File: src/rtl/count_event_qualifier.sv
// Event qualifier ahead of the up-counter: synchronizer, debounce FSM, rising-edge
// detect and a programmable prescaler producing single-cycle count strobes.
module count_event_qualifier #(
  parameter int unsigned SyncStages     = 2,
  parameter int unsigned DebounceCycles = 4,
  parameter int unsigned PrescaleWidth  = 8
) (
  input  logic                     clock,
  input  logic                     reset,
  input  logic                     event_i,
  input  logic                     enable,
  input  logic [PrescaleWidth-1:0] prescale,
  output logic                     level_o,
  output logic                     count
);

  localparam int unsigned CntW = $clog2(DebounceCycles + 1);
  localparam logic [CntW-1:0] DbLast = CntW'(DebounceCycles - 1);
  localparam logic [CntW-1:0] DbOne  = CntW'(1);
  localparam logic [PrescaleWidth-1:0] PcntOne = PrescaleWidth'(1);

  typedef enum logic [1:0] {
    S_LOW,
    S_RISE,
    S_HIGH,
    S_FALL
  } state_t;

  logic [SyncStages-1:0]    r_sync;
  logic                     w_sync_q;
  state_t                   r_state;
  state_t                   w_state_nxt;
  logic [CntW-1:0]          r_db_cnt;
  logic [CntW-1:0]          w_db_cnt_nxt;
  logic                     r_level;
  logic                     w_level_nxt;
  logic                     r_level_q;
  logic                     w_qual;
  logic [PrescaleWidth-1:0] r_pcnt;
  logic                     r_count;

  // Only r_sync[0] ever samples the asynchronous event line.
  always_ff @(posedge clock) begin
    if (reset) r_sync <= '0;
    else       r_sync <= {r_sync[SyncStages-2:0], event_i};
  end

  assign w_sync_q = r_sync[SyncStages-1];

  always_ff @(posedge clock) begin
    if (reset) begin
      r_state   <= S_LOW;
      r_db_cnt  <= '0;
      r_level   <= 1'b0;
      r_level_q <= 1'b0;
    end else begin
      r_state   <= w_state_nxt;
      r_db_cnt  <= w_db_cnt_nxt;
      r_level   <= w_level_nxt;
      r_level_q <= r_level;
    end
  end

  // With DebounceCycles == 1 the stable states switch directly, skipping RISE/FALL.
  always_comb begin
    w_state_nxt  = r_state;
    w_db_cnt_nxt = r_db_cnt;
    w_level_nxt  = r_level;
    case (r_state)
      S_LOW: begin
        if (w_sync_q) begin
          if (DebounceCycles == 1) begin
            w_state_nxt  = S_HIGH;
            w_level_nxt  = 1'b1;
            w_db_cnt_nxt = '0;
          end else begin
            w_state_nxt  = S_RISE;
            w_db_cnt_nxt = DbOne;
          end
        end
      end
      S_RISE: begin
        if (!w_sync_q) begin
          w_state_nxt  = S_LOW;
          w_db_cnt_nxt = '0;
        end else if (r_db_cnt == DbLast) begin
          w_state_nxt  = S_HIGH;
          w_level_nxt  = 1'b1;
          w_db_cnt_nxt = '0;
        end else begin
          w_db_cnt_nxt = r_db_cnt + DbOne;
        end
      end
      S_HIGH: begin
        if (!w_sync_q) begin
          if (DebounceCycles == 1) begin
            w_state_nxt  = S_LOW;
            w_level_nxt  = 1'b0;
            w_db_cnt_nxt = '0;
          end else begin
            w_state_nxt  = S_FALL;
            w_db_cnt_nxt = DbOne;
          end
        end
      end
      S_FALL: begin
        if (w_sync_q) begin
          w_state_nxt  = S_HIGH;
          w_db_cnt_nxt = '0;
        end else if (r_db_cnt == DbLast) begin
          w_state_nxt  = S_LOW;
          w_level_nxt  = 1'b0;
          w_db_cnt_nxt = '0;
        end else begin
          w_db_cnt_nxt = r_db_cnt + DbOne;
        end
      end
      default: begin
        w_state_nxt  = S_LOW;
        w_level_nxt  = 1'b0;
        w_db_cnt_nxt = '0;
      end
    endcase
  end

  assign w_qual = r_level & ~r_level_q;

  // >= rather than == so a live prescale drop below pcnt strobes on the next edge.
  always_ff @(posedge clock) begin
    if (reset) begin
      r_pcnt  <= '0;
      r_count <= 1'b0;
    end else begin
      r_count <= 1'b0;
      if (enable && w_qual) begin
        if (r_pcnt >= prescale) begin
          r_count <= 1'b1;
          r_pcnt  <= '0;
        end else begin
          r_pcnt <= r_pcnt + PcntOne;
        end
      end
    end
  end

  assign level_o = r_level;
  assign count   = r_count;

endmodule

File: config.mk
export PLATFORM = asap7
export DESIGN_NAME = count_event_qualifier
export DESIGN_NICKNAME = d
export VERILOG_FILES = /design/src/rtl/count_event_qualifier.sv
export SDC_FILE = /design/constraint.sdc
export NUM_CORES = 1
export LEC_CHECK = 0
export ABC_AREA = 1
export BUFFER_PORTS_ARGS = -buffer_cell BUFx2_ASAP7_75t_R
export CORE_MARGIN = 1.2
export CORE_UTILIZATION = 56
export CORNER = WC
export DETAILED_ROUTE_END_ITERATION = 8
export PLACE_DENSITY = 0.79
export SETUP_SLACK_MARGIN = 30.0
export SYNTH_ARGS = -nofsm -noshare
export SYNTH_HDL_FRONTEND = slang
export SYNTH_SLANG_ARGS = --single-unit
File: constraint.sdc
# times in ps, capacitances in fF
create_clock -name clock -period 415 [get_ports clock]
set_input_delay 62.25 -clock clock [delete_from_list [all_inputs] [get_ports clock]]
set_output_delay 62.25 -clock clock [all_outputs]
set_load 5 [all_outputs]
==> flow_summary.toml, run 1 <==
[status]
outcome = "finished clean"

[critical_path]
path_depth = 6
slowest_delay_ps = 113
worst_path_max_delay_cell = "DFFHQNx1"
start_kind = "flop"
worstSetupStartpoint = "r_pcnt[7]"
critPathArrivalTime_ps = 396
timing.rr.start = "r_pcnt[7]"
reg2reg_depth = 6
path_cells = "XNOR2x1 -> NOR2x1 -> AOI21x1 -> OAI21x1 -> AOI21x1 -> AND2x2"
rrSetupSlack_ps = 67
crit_end = "r_pcnt[1]"
crit_path_end_kind = "flop"
critPathTopFamily = "flip-flops"
path_buf_inv = 0
cp_common_cell = "AOI21x1"
path_class = "flop to flop"
required_ps = 463
path_max_fanout = 6
regToRegEndpoint = "r_pcnt[1]"

[floorplanning]
rows = 18
start_util_pct = 60.47
die-area_um2 = 57.58
core_area_um2 = 24.93
pin_count = 14
die_h_um = 7.588
die_width_um = 7.588

[sta]
skew_ps = 5.690
setup_ws_ps = 66.70
max_freq_mhz = 2871
fin_crit_sh_pct = 83.93
setup_violations = 0
tightest_slew_ps = 92.73
slew_viol_final = 0
relSlewSlack_pct = 71.02
hold_violations = 0
period_needed_ps = 348.3
rsz0062_at_grt = "false"
finalSetupTns_ps = 0

[min_path]
min_from = "event_i"
hold_class = "input pin to flop"

[yosys]
synthTopCellsByArea = "DFFHQNx1, NOR2x1, AOI21x1"
ys.flop_type = "DFFHQNx1"
synthCells = 119
synth_area_um2 = 15.08
yosysSeqAreaShare_pct = 34.82
synth_cell_types = 26
syn_nets = 131
yosysWarnings = 1
synth_top_area_cell = "DFFHQNx1"
yosysMostFrequentCell = "DFFHQNx1"
syn_area_per_cell_um2 = 0.1267
synthArstFlopShare_pct = 0
synthTopCellsByCount = "DFFHQNx1, INVx1, NOR2x1, AND2x2, NAND2x1"
synth_top_area_share_pct = 34.82
synth_seq_cells = 18

[cts]
clockBufferDepth = 2
cts_sinks = 18
insertion_delay_ps = 66
cts_resized = 0
numCtsBuffers = 3
cts_setup_buffers = 0
htreeDepth = 1
path_clk_slew_ps = 48
tritoncts = "done"
ctsHoldBuffers = 0
root_buffer = "BUFx2"

[cells_and_area]
drive_gt1_share_pct = 36.57
fin_nets = 147
post-route-util_pct = 69.06
fin_area_um2 = 17.22
n_antenna_cell = 0
area_growth_pct = 14.21
nFillCells = 166

[power_and_ir_drop]
p_per_area_nw_per_um2 = 3963
peakVddDrop_v = 0.001472
power_leakage_nw = 205.9

[route]
drt-total-wl_um = 201
drtAntennaViolNets = 0
via_per_inst = 5.253
num_vias = 893
drcViolationCount = 0
wl_per_cell_um = 1.182
drt_iter0_markers = 14
dr.pass1.iters = 3

[placement]
place_area_um2 = 16.88
place.gp.congestion = 0.4768
dp_hpwl_um = 171.8
post-place-ws_ps = 68.89
portBuffers = 13

[global_route]
overflow = 0
grt_pass1_vias = 967
track_usage_pct = 4.960
grt_max_degree = 11
grt_pass1_wl_um = 373

[flow_run]
max_cap_viol_count = 0
## metal layers
metal	track usage [%]	routed length, um
M2	9.684	78
M3	10.55	103
M4	1.352	10
M5	2.553	10
M6	0	0
M7	0	0
## kinds of logic (layout without fill, tap and decap cells)
kind of cell | after synthesis | after routing | share of synthesized area (%)
AOI/OAI and AO/OA | 19 | 19 | 13.83
xor gates and xnor gates | 9 | 9 | 9.671
buffers and inverters | 22 | 37 | 7.447
DFF | 18 | 18 | 34.82
and+or+nand+nor | 51 | 51 | 34.24
## registers in the layout (all words and copies together), names as in the netlist
name	count
r_state	2
r_pcnt	8
r_db_cnt	3
level_o	1
r_sync	2
r_level_q	1
count	1
## worst min path at each step
stage	depth (start not counted)	to	slack, ps
6_report	2	r_sync[0]	20
3_5_place_dp	1	r_sync[1]	74
2_1_floorplan	1	r_sync[1]	71
5_1_grt	2	r_sync[0]	13
3_3_place_gp	1	r_sync[1]	73
4_1_cts	2	r_sync[0]	19
## cell usage in the layout, fill, tap and decap left out
cell and count:
AO21x1 4, BUFx2 16, INVx1 17, XNOR2x1 1, NOR3x1 3, AOI22x1 1, OR2x2 3, DFFHQNx1 18
OR2x4 1, BUFx4f 1, OR3x1 2, OA211x2 1, NAND2x1 9, NAND3x1 3, INVx2 2, OAI21x1 2
NOR2x1 14, AND2x2 10, AND3x1 3, NAND3x2 1, XNOR2x2 3, XOR2x2 5, OA21x2 3, INVx3 1
AOI21x1 8, AND3x2 2
## power breakdown
| part | total, W | internal [W] | switching [W] | leakage [nW] |
|---|---|---|---|---|
| Sequential | 0.0000407 | 0.0000405 | 0.000000208 | 45.9 |
| Clock | 0.0000216 | 0.00000923 | 0.0000124 | 4.71 |
| Combinational | 0.00000589 | 0.00000276 | 0.00000298 | 155 |
| Total | 0.0000682 | 0.0000525 | 0.0000156 | 206 |
## cell type report
| class | instances | area (um^2) | area share, % |
|---|---|---|---|
| clock buffers | 4 | 0.3353 | 1.947 |
| inverters | 20 | 0.9331 | 5.419 |
| multi-input cells | 79 | 8.704 | 50.55 |
| flip-flops and latches | 18 | 5.249 | 30.48 |
| repair buffers | 13 | 0.9477 | 5.504 |
| well taps | 36 | 1.050 | 6.097 |
## per-stage QoR
| stage | hold slack (ps) | total power, W | std cells |
|---|---|---|---|
| 5_1_grt | 13.26 | 0.00007055 | 170 |
| 4_1_cts | 18.81 | 0.00006858 | 170 |
| 6_report | 20.11 | 0.00006824 | 170 |
| 3_5_place_dp | 73.59 | 0.00004840 | 166 |
| 3_3_place_gp | 72.95 | 0.00004831 | 166 |
| 2_1_floorplan | 70.74 | 0.00004648 | 119 |
(Power assumes the default switching activity.)
==> run 2, diff against run 1 <==
==> constraint.sdc (replaced) <==
# times in ps, capacitances in fF
create_clock -name clock -period 360 [get_ports clock]
set_input_delay 54 -clock clock [delete_from_list [all_inputs] [get_ports clock]]
set_output_delay 54 -clock clock [all_outputs]
set_load 5 [all_outputs]
==> flow_summary.toml, run 2 (synthesis gave the netlist of run 1 again) <==
[status]
outcome = "finished clean"

[critical_path]
regToRegEndpoint = "r_pcnt[6]"
path_depth = 6
path_max_fanout = 5
rrSetupSlack_ps = 12
critPathArrivalTime_ps = 394
required_ps = 406
slowest_delay_ps = 117
crit_end = "r_pcnt[6]"
path_cells = "BUFx3 -> NOR3x1 -> NAND3x1 -> NOR3x1 -> XOR2x2 -> AND2x2"
timing.rr.start = "r_pcnt[0]"
reg2reg_depth = 6
worst_path_max_delay_cell = "DFFHQNx1"
cp_common_cell = "NOR3x1"
start_kind = "flop"
path_class = "flop to flop"
worstSetupStartpoint = "r_pcnt[0]"
critPathTopFamily = "flip-flops"
path_buf_inv = 1
crit_path_end_kind = "flop"

[route]
drt-total-wl_um = 203
wl_m2_um = 82
drcViolationCount = 0
wl_m4_um = 10
num_vias = 920
drt_iter0_markers = 3
dr.pass1.iters = 2
drtAntennaViolNets = 0
m3WireLength_um = 100
via_per_inst = 5.227
wl_per_cell_um = 1.153

[floorplanning]
die_h_um = 7.588
die_width_um = 7.588
start_util_pct = 60.47
die-area_um2 = 57.58
rows = 18
pin_count = 14
core_area_um2 = 24.93

[global_route]
grt_pass1_wl_um = 367
grt_max_degree = 11
track_usage_pct = 4.775
overflow = 0
grt_pass1_vias = 927

[min_path]
min_path_cells = 2
hold_class = "input pin to flop"

[sta]
fin_crit_sh_pct = 96.53
finalSetupTns_ps = 0
rsz0062_at_grt = "true"
tightest_slew_ps = 86.11
setup_violations = 0
max_freq_mhz = 2878
slew_viol_final = 0
skew_ps = 7.457
period_needed_ps = 347.5
holdWs_ps = 11.41
relSlewSlack_pct = 73.09
setup_ws_ps = 12.48
hold_violations = 0

[cts]
htreeDepth = 1
ctsHoldBuffers = 0
tritoncts = "done"
insertion_delay_ps = 67
cts_sinks = 18
numCtsBuffers = 3
root_buffer = "BUFx2"
clockBufferDepth = 2
path_clk_slew_ps = 51

[cells_and_area]
fin_nets = 153
fin_area_um2 = 17.82
final_cell_mix = "BUFx2, DFFHQNx1, INVx1, NOR2x1, AND2x2"
mostFrequentLayoutCell = "BUFx2"
drive_gt1_share_pct = 40.00
regMostFlops = "r_pcnt"
seqCellArea_um2 = 5.249
nFillCells = 146
top_regs = "r_pcnt: 8 flops, r_db_cnt: 3 flops"
multi_input_comb_area_um2 = 8.763
area_growth_pct = 18.18
n_antenna_cell = 0
largest_reg_flops = 8

[power_and_ir_drop]
combPwrFrac_pct = 8.6
p_sw_w = 0.00001808
swShare_pct = 22.95
power_leakage_nw = 221.3
totalPowerFinal_w = 0.00007878
peakVddDrop_v = 0.001985
power_frac_clock_pct = 31.8
p_per_area_nw_per_um2 = 4422
intPower_w = 0.00006048
pwr-share-seq_pct = 59.6

[placement]
portBuffers = 13
place_area_um2 = 16.96
post-place-ws_ps = 10.78
dp_hpwl_um = 173
place.gp.congestion = 0.4786

[flow_run]
max_cap_viol_count = 0
run 2: cell types whose count changed in the layout (fill, tap and decap cells not counted):
cell / before / now
NOR2x2: 0 / 1
BUFx2: 16 / 19
BUFx3: 0 / 2
NOR2x1: 14 / 13
BUFx6f: 0 / 1
run 2: layer usage:
layer	share of wire, %	vias to the layer above	global-route usage [%]
M1	-	408	-
M2	40	475	10.58
M7	0	-	0
M5	4.4	0	1.896
M3	49	27	9.462
M6	0	0	0
M4	4.9	10	1.352
run 2: per-stage QoR:
step / cells / utilization, %
2_1_floorplan: 119 / -
5_1_grt: 176 / 71.46
6_report: 176 / 71.46
3_5_place_dp: 167 / 68.01
3_3_place_gp: 167 / 68.01
4_1_cts: 171 / 69.36
run 2: layout make-up:
class                           count  share of cell area, %
Tap cell                           36                  5.892
Clock buffer                        4                  1.882
Sequential cell                    18                  29.46
Multi-Input combinational cell     79                  49.18
Timing Repair Buffer               19                  8.347
Inverter                           20                  5.237
run 2: how the worst min path moves through the flow:
stage	startpoint	to	slack (ps)
2_1_floorplan	event_i	r_sync[0]	65
3_3_place_gp	r_sync[0]	r_sync[1]	73
3_5_place_dp	r_sync[0]	r_sync[1]	74
4_1_cts	event_i	r_sync[0]	11
5_1_grt	event_i	r_sync[0]	7
6_report	reset	level_o	11
run 2: power groups by stage:
stage	combinational, W	sequential, W	clock (W)
finish	0.00000678	0.0000470	0.0000250
global route	0.00000719	0.0000470	0.0000268
CTS	0.00000683	0.0000470	0.0000251
detailed placement	0.00000682	0.0000490	0
global placement	0.00000670	0.0000490	0
floorplan	0.00000460	0.0000490	0
run 2: worst reg2reg max path, delay by kind of cell (launching register included):
family	cells	stage delay (ps)
xor gates and xnor gates	1	56
DFF	1	117
and+or+nand+nor	4	109
buffers and inverters	1	45
run 2: what timing repair did:
action	4_1_cts	5_1_grt
setup buffers	0	5
hold endpoints to repair	0	0
resized for setup	0	1
endpoints found under the setup margin	8	8
pin swaps	12	4
==> run 3, diff against run 2 <==
--- a/config.mk
+++ b/config.mk
@@ -10,6 +10,7 @@
 export CORE_MARGIN = 1.2
 export CORE_UTILIZATION = 56
 export CORNER = WC
+export CTS_BUF_LIST = BUFx4_ASAP7_75t_R
 export DETAILED_ROUTE_END_ITERATION = 8
 export PLACE_DENSITY = 0.79
 export SETUP_SLACK_MARGIN = 30.0
==> flow_summary.toml, run 3 (synthesis gave the netlist of run 1 again) <==
[status]
outcome = "finished clean"

[cells_and_area]
seqCellArea_um2 = 5.249
fin_nets = 151
area_growth_pct = 17.79
regMostFlops = "r_pcnt"
final_cell_mix = "DFFHQNx1, INVx1, BUFx2, NOR2x1, AND2x2"
multi_input_comb_area_um2 = 8.763
mostFrequentLayoutCell = "DFFHQNx1"
top_regs = "r_pcnt: 8 flops, r_db_cnt: 3 flops"
nFillCells = 143
n_antenna_cell = 0
post-route-util_pct = 71.23
drive_gt1_share_pct = 39.13
largest_reg_flops = 8

[route]
wl_m4_um = 9
num_vias = 903
wl_per_cell_um = 1.144
dr.pass1.iters = 2
drt_iter0_markers = 3
drtAntennaViolNets = 0
via_per_inst = 5.190
wl_m2_um = 81
m3WireLength_um = 99
highest_layer = "M5"
drcViolationCount = 0
drt-total-wl_um = 199

[floorplanning]
die_h_um = 7.588
start_util_pct = 60.47
die-area_um2 = 57.58
rows = 18
pin_count = 14
die_width_um = 7.588
core_area_um2 = 24.93

[global_route]
track_usage_pct = 4.775
grt_pass1_vias = 931
grt_max_degree = 11
overflow = 0
grt_pass1_wl_um = 369

[power_and_ir_drop]
intPower_w = 0.00006243
pwr-share-seq_pct = 58.6
combPwrFrac_pct = 8.4
peakVddDrop_v = 0.002073
swShare_pct = 22.19
p_per_area_nw_per_um2 = 4534
power_leakage_nw = 220.8
power_frac_clock_pct = 33.0
p_sw_w = 0.00001787

[critical_path]
slowest_delay_ps = 107
start_kind = "flop"
timing.rr.start = "r_pcnt[5]"
critPathArrivalTime_ps = 389
path_class = "flop to flop"
worst_path_max_delay_cell = "DFFHQNx1"
path_max_fanout = 6
crit_path_end_kind = "flop"
path_cells = "XNOR2x2 -> NOR2x1 -> NAND2x1 -> OAI21x1 -> AOI21x1 -> OAI21x1 -> INVx2"
cp_common_cell = "OAI21x1"
required_ps = 417
worstSetupStartpoint = "r_pcnt[5]"

[placement]
place.gp.congestion = 0.4786
portBuffers = 13
dp_hpwl_um = 173

[cts]
path_clk_slew_ps = 31
clockBufferDepth = 2
tritoncts = "done"
htreeDepth = 1
root_buffer = "BUFx4"
insertion_delay_ps = 73
numCtsBuffers = 3
cts_sinks = 18

[flow_run]
max_cap_viol_count = 0

[sta]
max_freq_mhz = 3021
rsz0062_at_grt = "true"
period_needed_ps = 331.0
setup_violations = 0
tightest_slew_ps = 76.70
skew_ps = 3.681
finalSetupTns_ps = 0
slew_viol_final = 0
fin_crit_sh_pct = 91.95
hold_violations = 0
relSlewSlack_pct = 76.03

[min_path]
hold_class = "input pin to flop"
min_from = "event_i"
-- run 3: cell types whose count changed in the layout (fill, tap and decap cells not counted) --
cell	change
BUFx2	-5
BUFx4f	-1
BUFx6f	+1
INVx2	+1
BUFx3	-1
BUFx4	+3
-- run 3: worst max-delay path, delay by kind of cell (launching register included) --
kind,cells,cell delay (ps)
flip-flops,1,107
AO/OA/AOI/OAI,3,99
XOR/XNOR,1,55
AND/OR/NAND/NOR,2,38
buffers and inverters,1,14
-- run 3: per-layer routing --
layer	track usage (%)	vias up
M7	0	-
M2	10.39	460
M1	-	404
M4	1.352	10
M6	0	0
M5	1.896	0
M3	9.625	29
-- run 3: repair_timing --
action,CTS,global route
setup buffers,0,3
hold buffers,0,0
gates resized for setup,0,1
setup endpoints to repair,8,8
pin swaps,9,7
-- run 3: path summary, 6_finish.rpt --
path,slack (ps),endpoint,depth (start not counted)
setup / recovery,29,r_pcnt[7],7
hold / removal,10,r_sync[0],2
setup reg to reg,29,r_pcnt[7],7
hold reg to reg,74,r_sync[1],1
-- run 3: stage by stage --
step / cells / worst slack (ps) / total power (W) / area, um^2 / hold WS, ps
global route: 174 / 4.872 / 0.00008306 / 17.76 / 7.407
detailed placement: 167 / 10.78 / 0.00005580 / 16.96 / 73.50
global placement: 167 / 17.50 / 0.00005567 / 16.96 / 72.97
finish: 174 / 28.98 / 0.00008052 / 17.76 / 9.878
CTS: 171 / 16.19 / 0.00008102 / 17.32 / 8.840
floorplan: 119 / 31.32 / 0.00005355 / 15.08 / 64.97
-- run 3: layout make-up --
cell class              count  share of cell area (%)
clock buffers               3                   1.724
multi-input cells          79                   49.34
inverters                  20                   5.255
repair buffers             17                   7.882
well taps                  36                   5.911
flip-flops and latches     18                   29.56
clock inverters             1                  0.3284
-- run 3: power by group through the flow --
stage               sequential (W)  clock [W]  combinational, W
floorplan                0.0000490          0        0.00000460
global placement         0.0000490          0        0.00000670
detailed placement       0.0000490          0        0.00000682
CTS                      0.0000472  0.0000270        0.00000683
global route             0.0000472  0.0000287        0.00000719
finish                   0.0000472  0.0000265        0.00000678
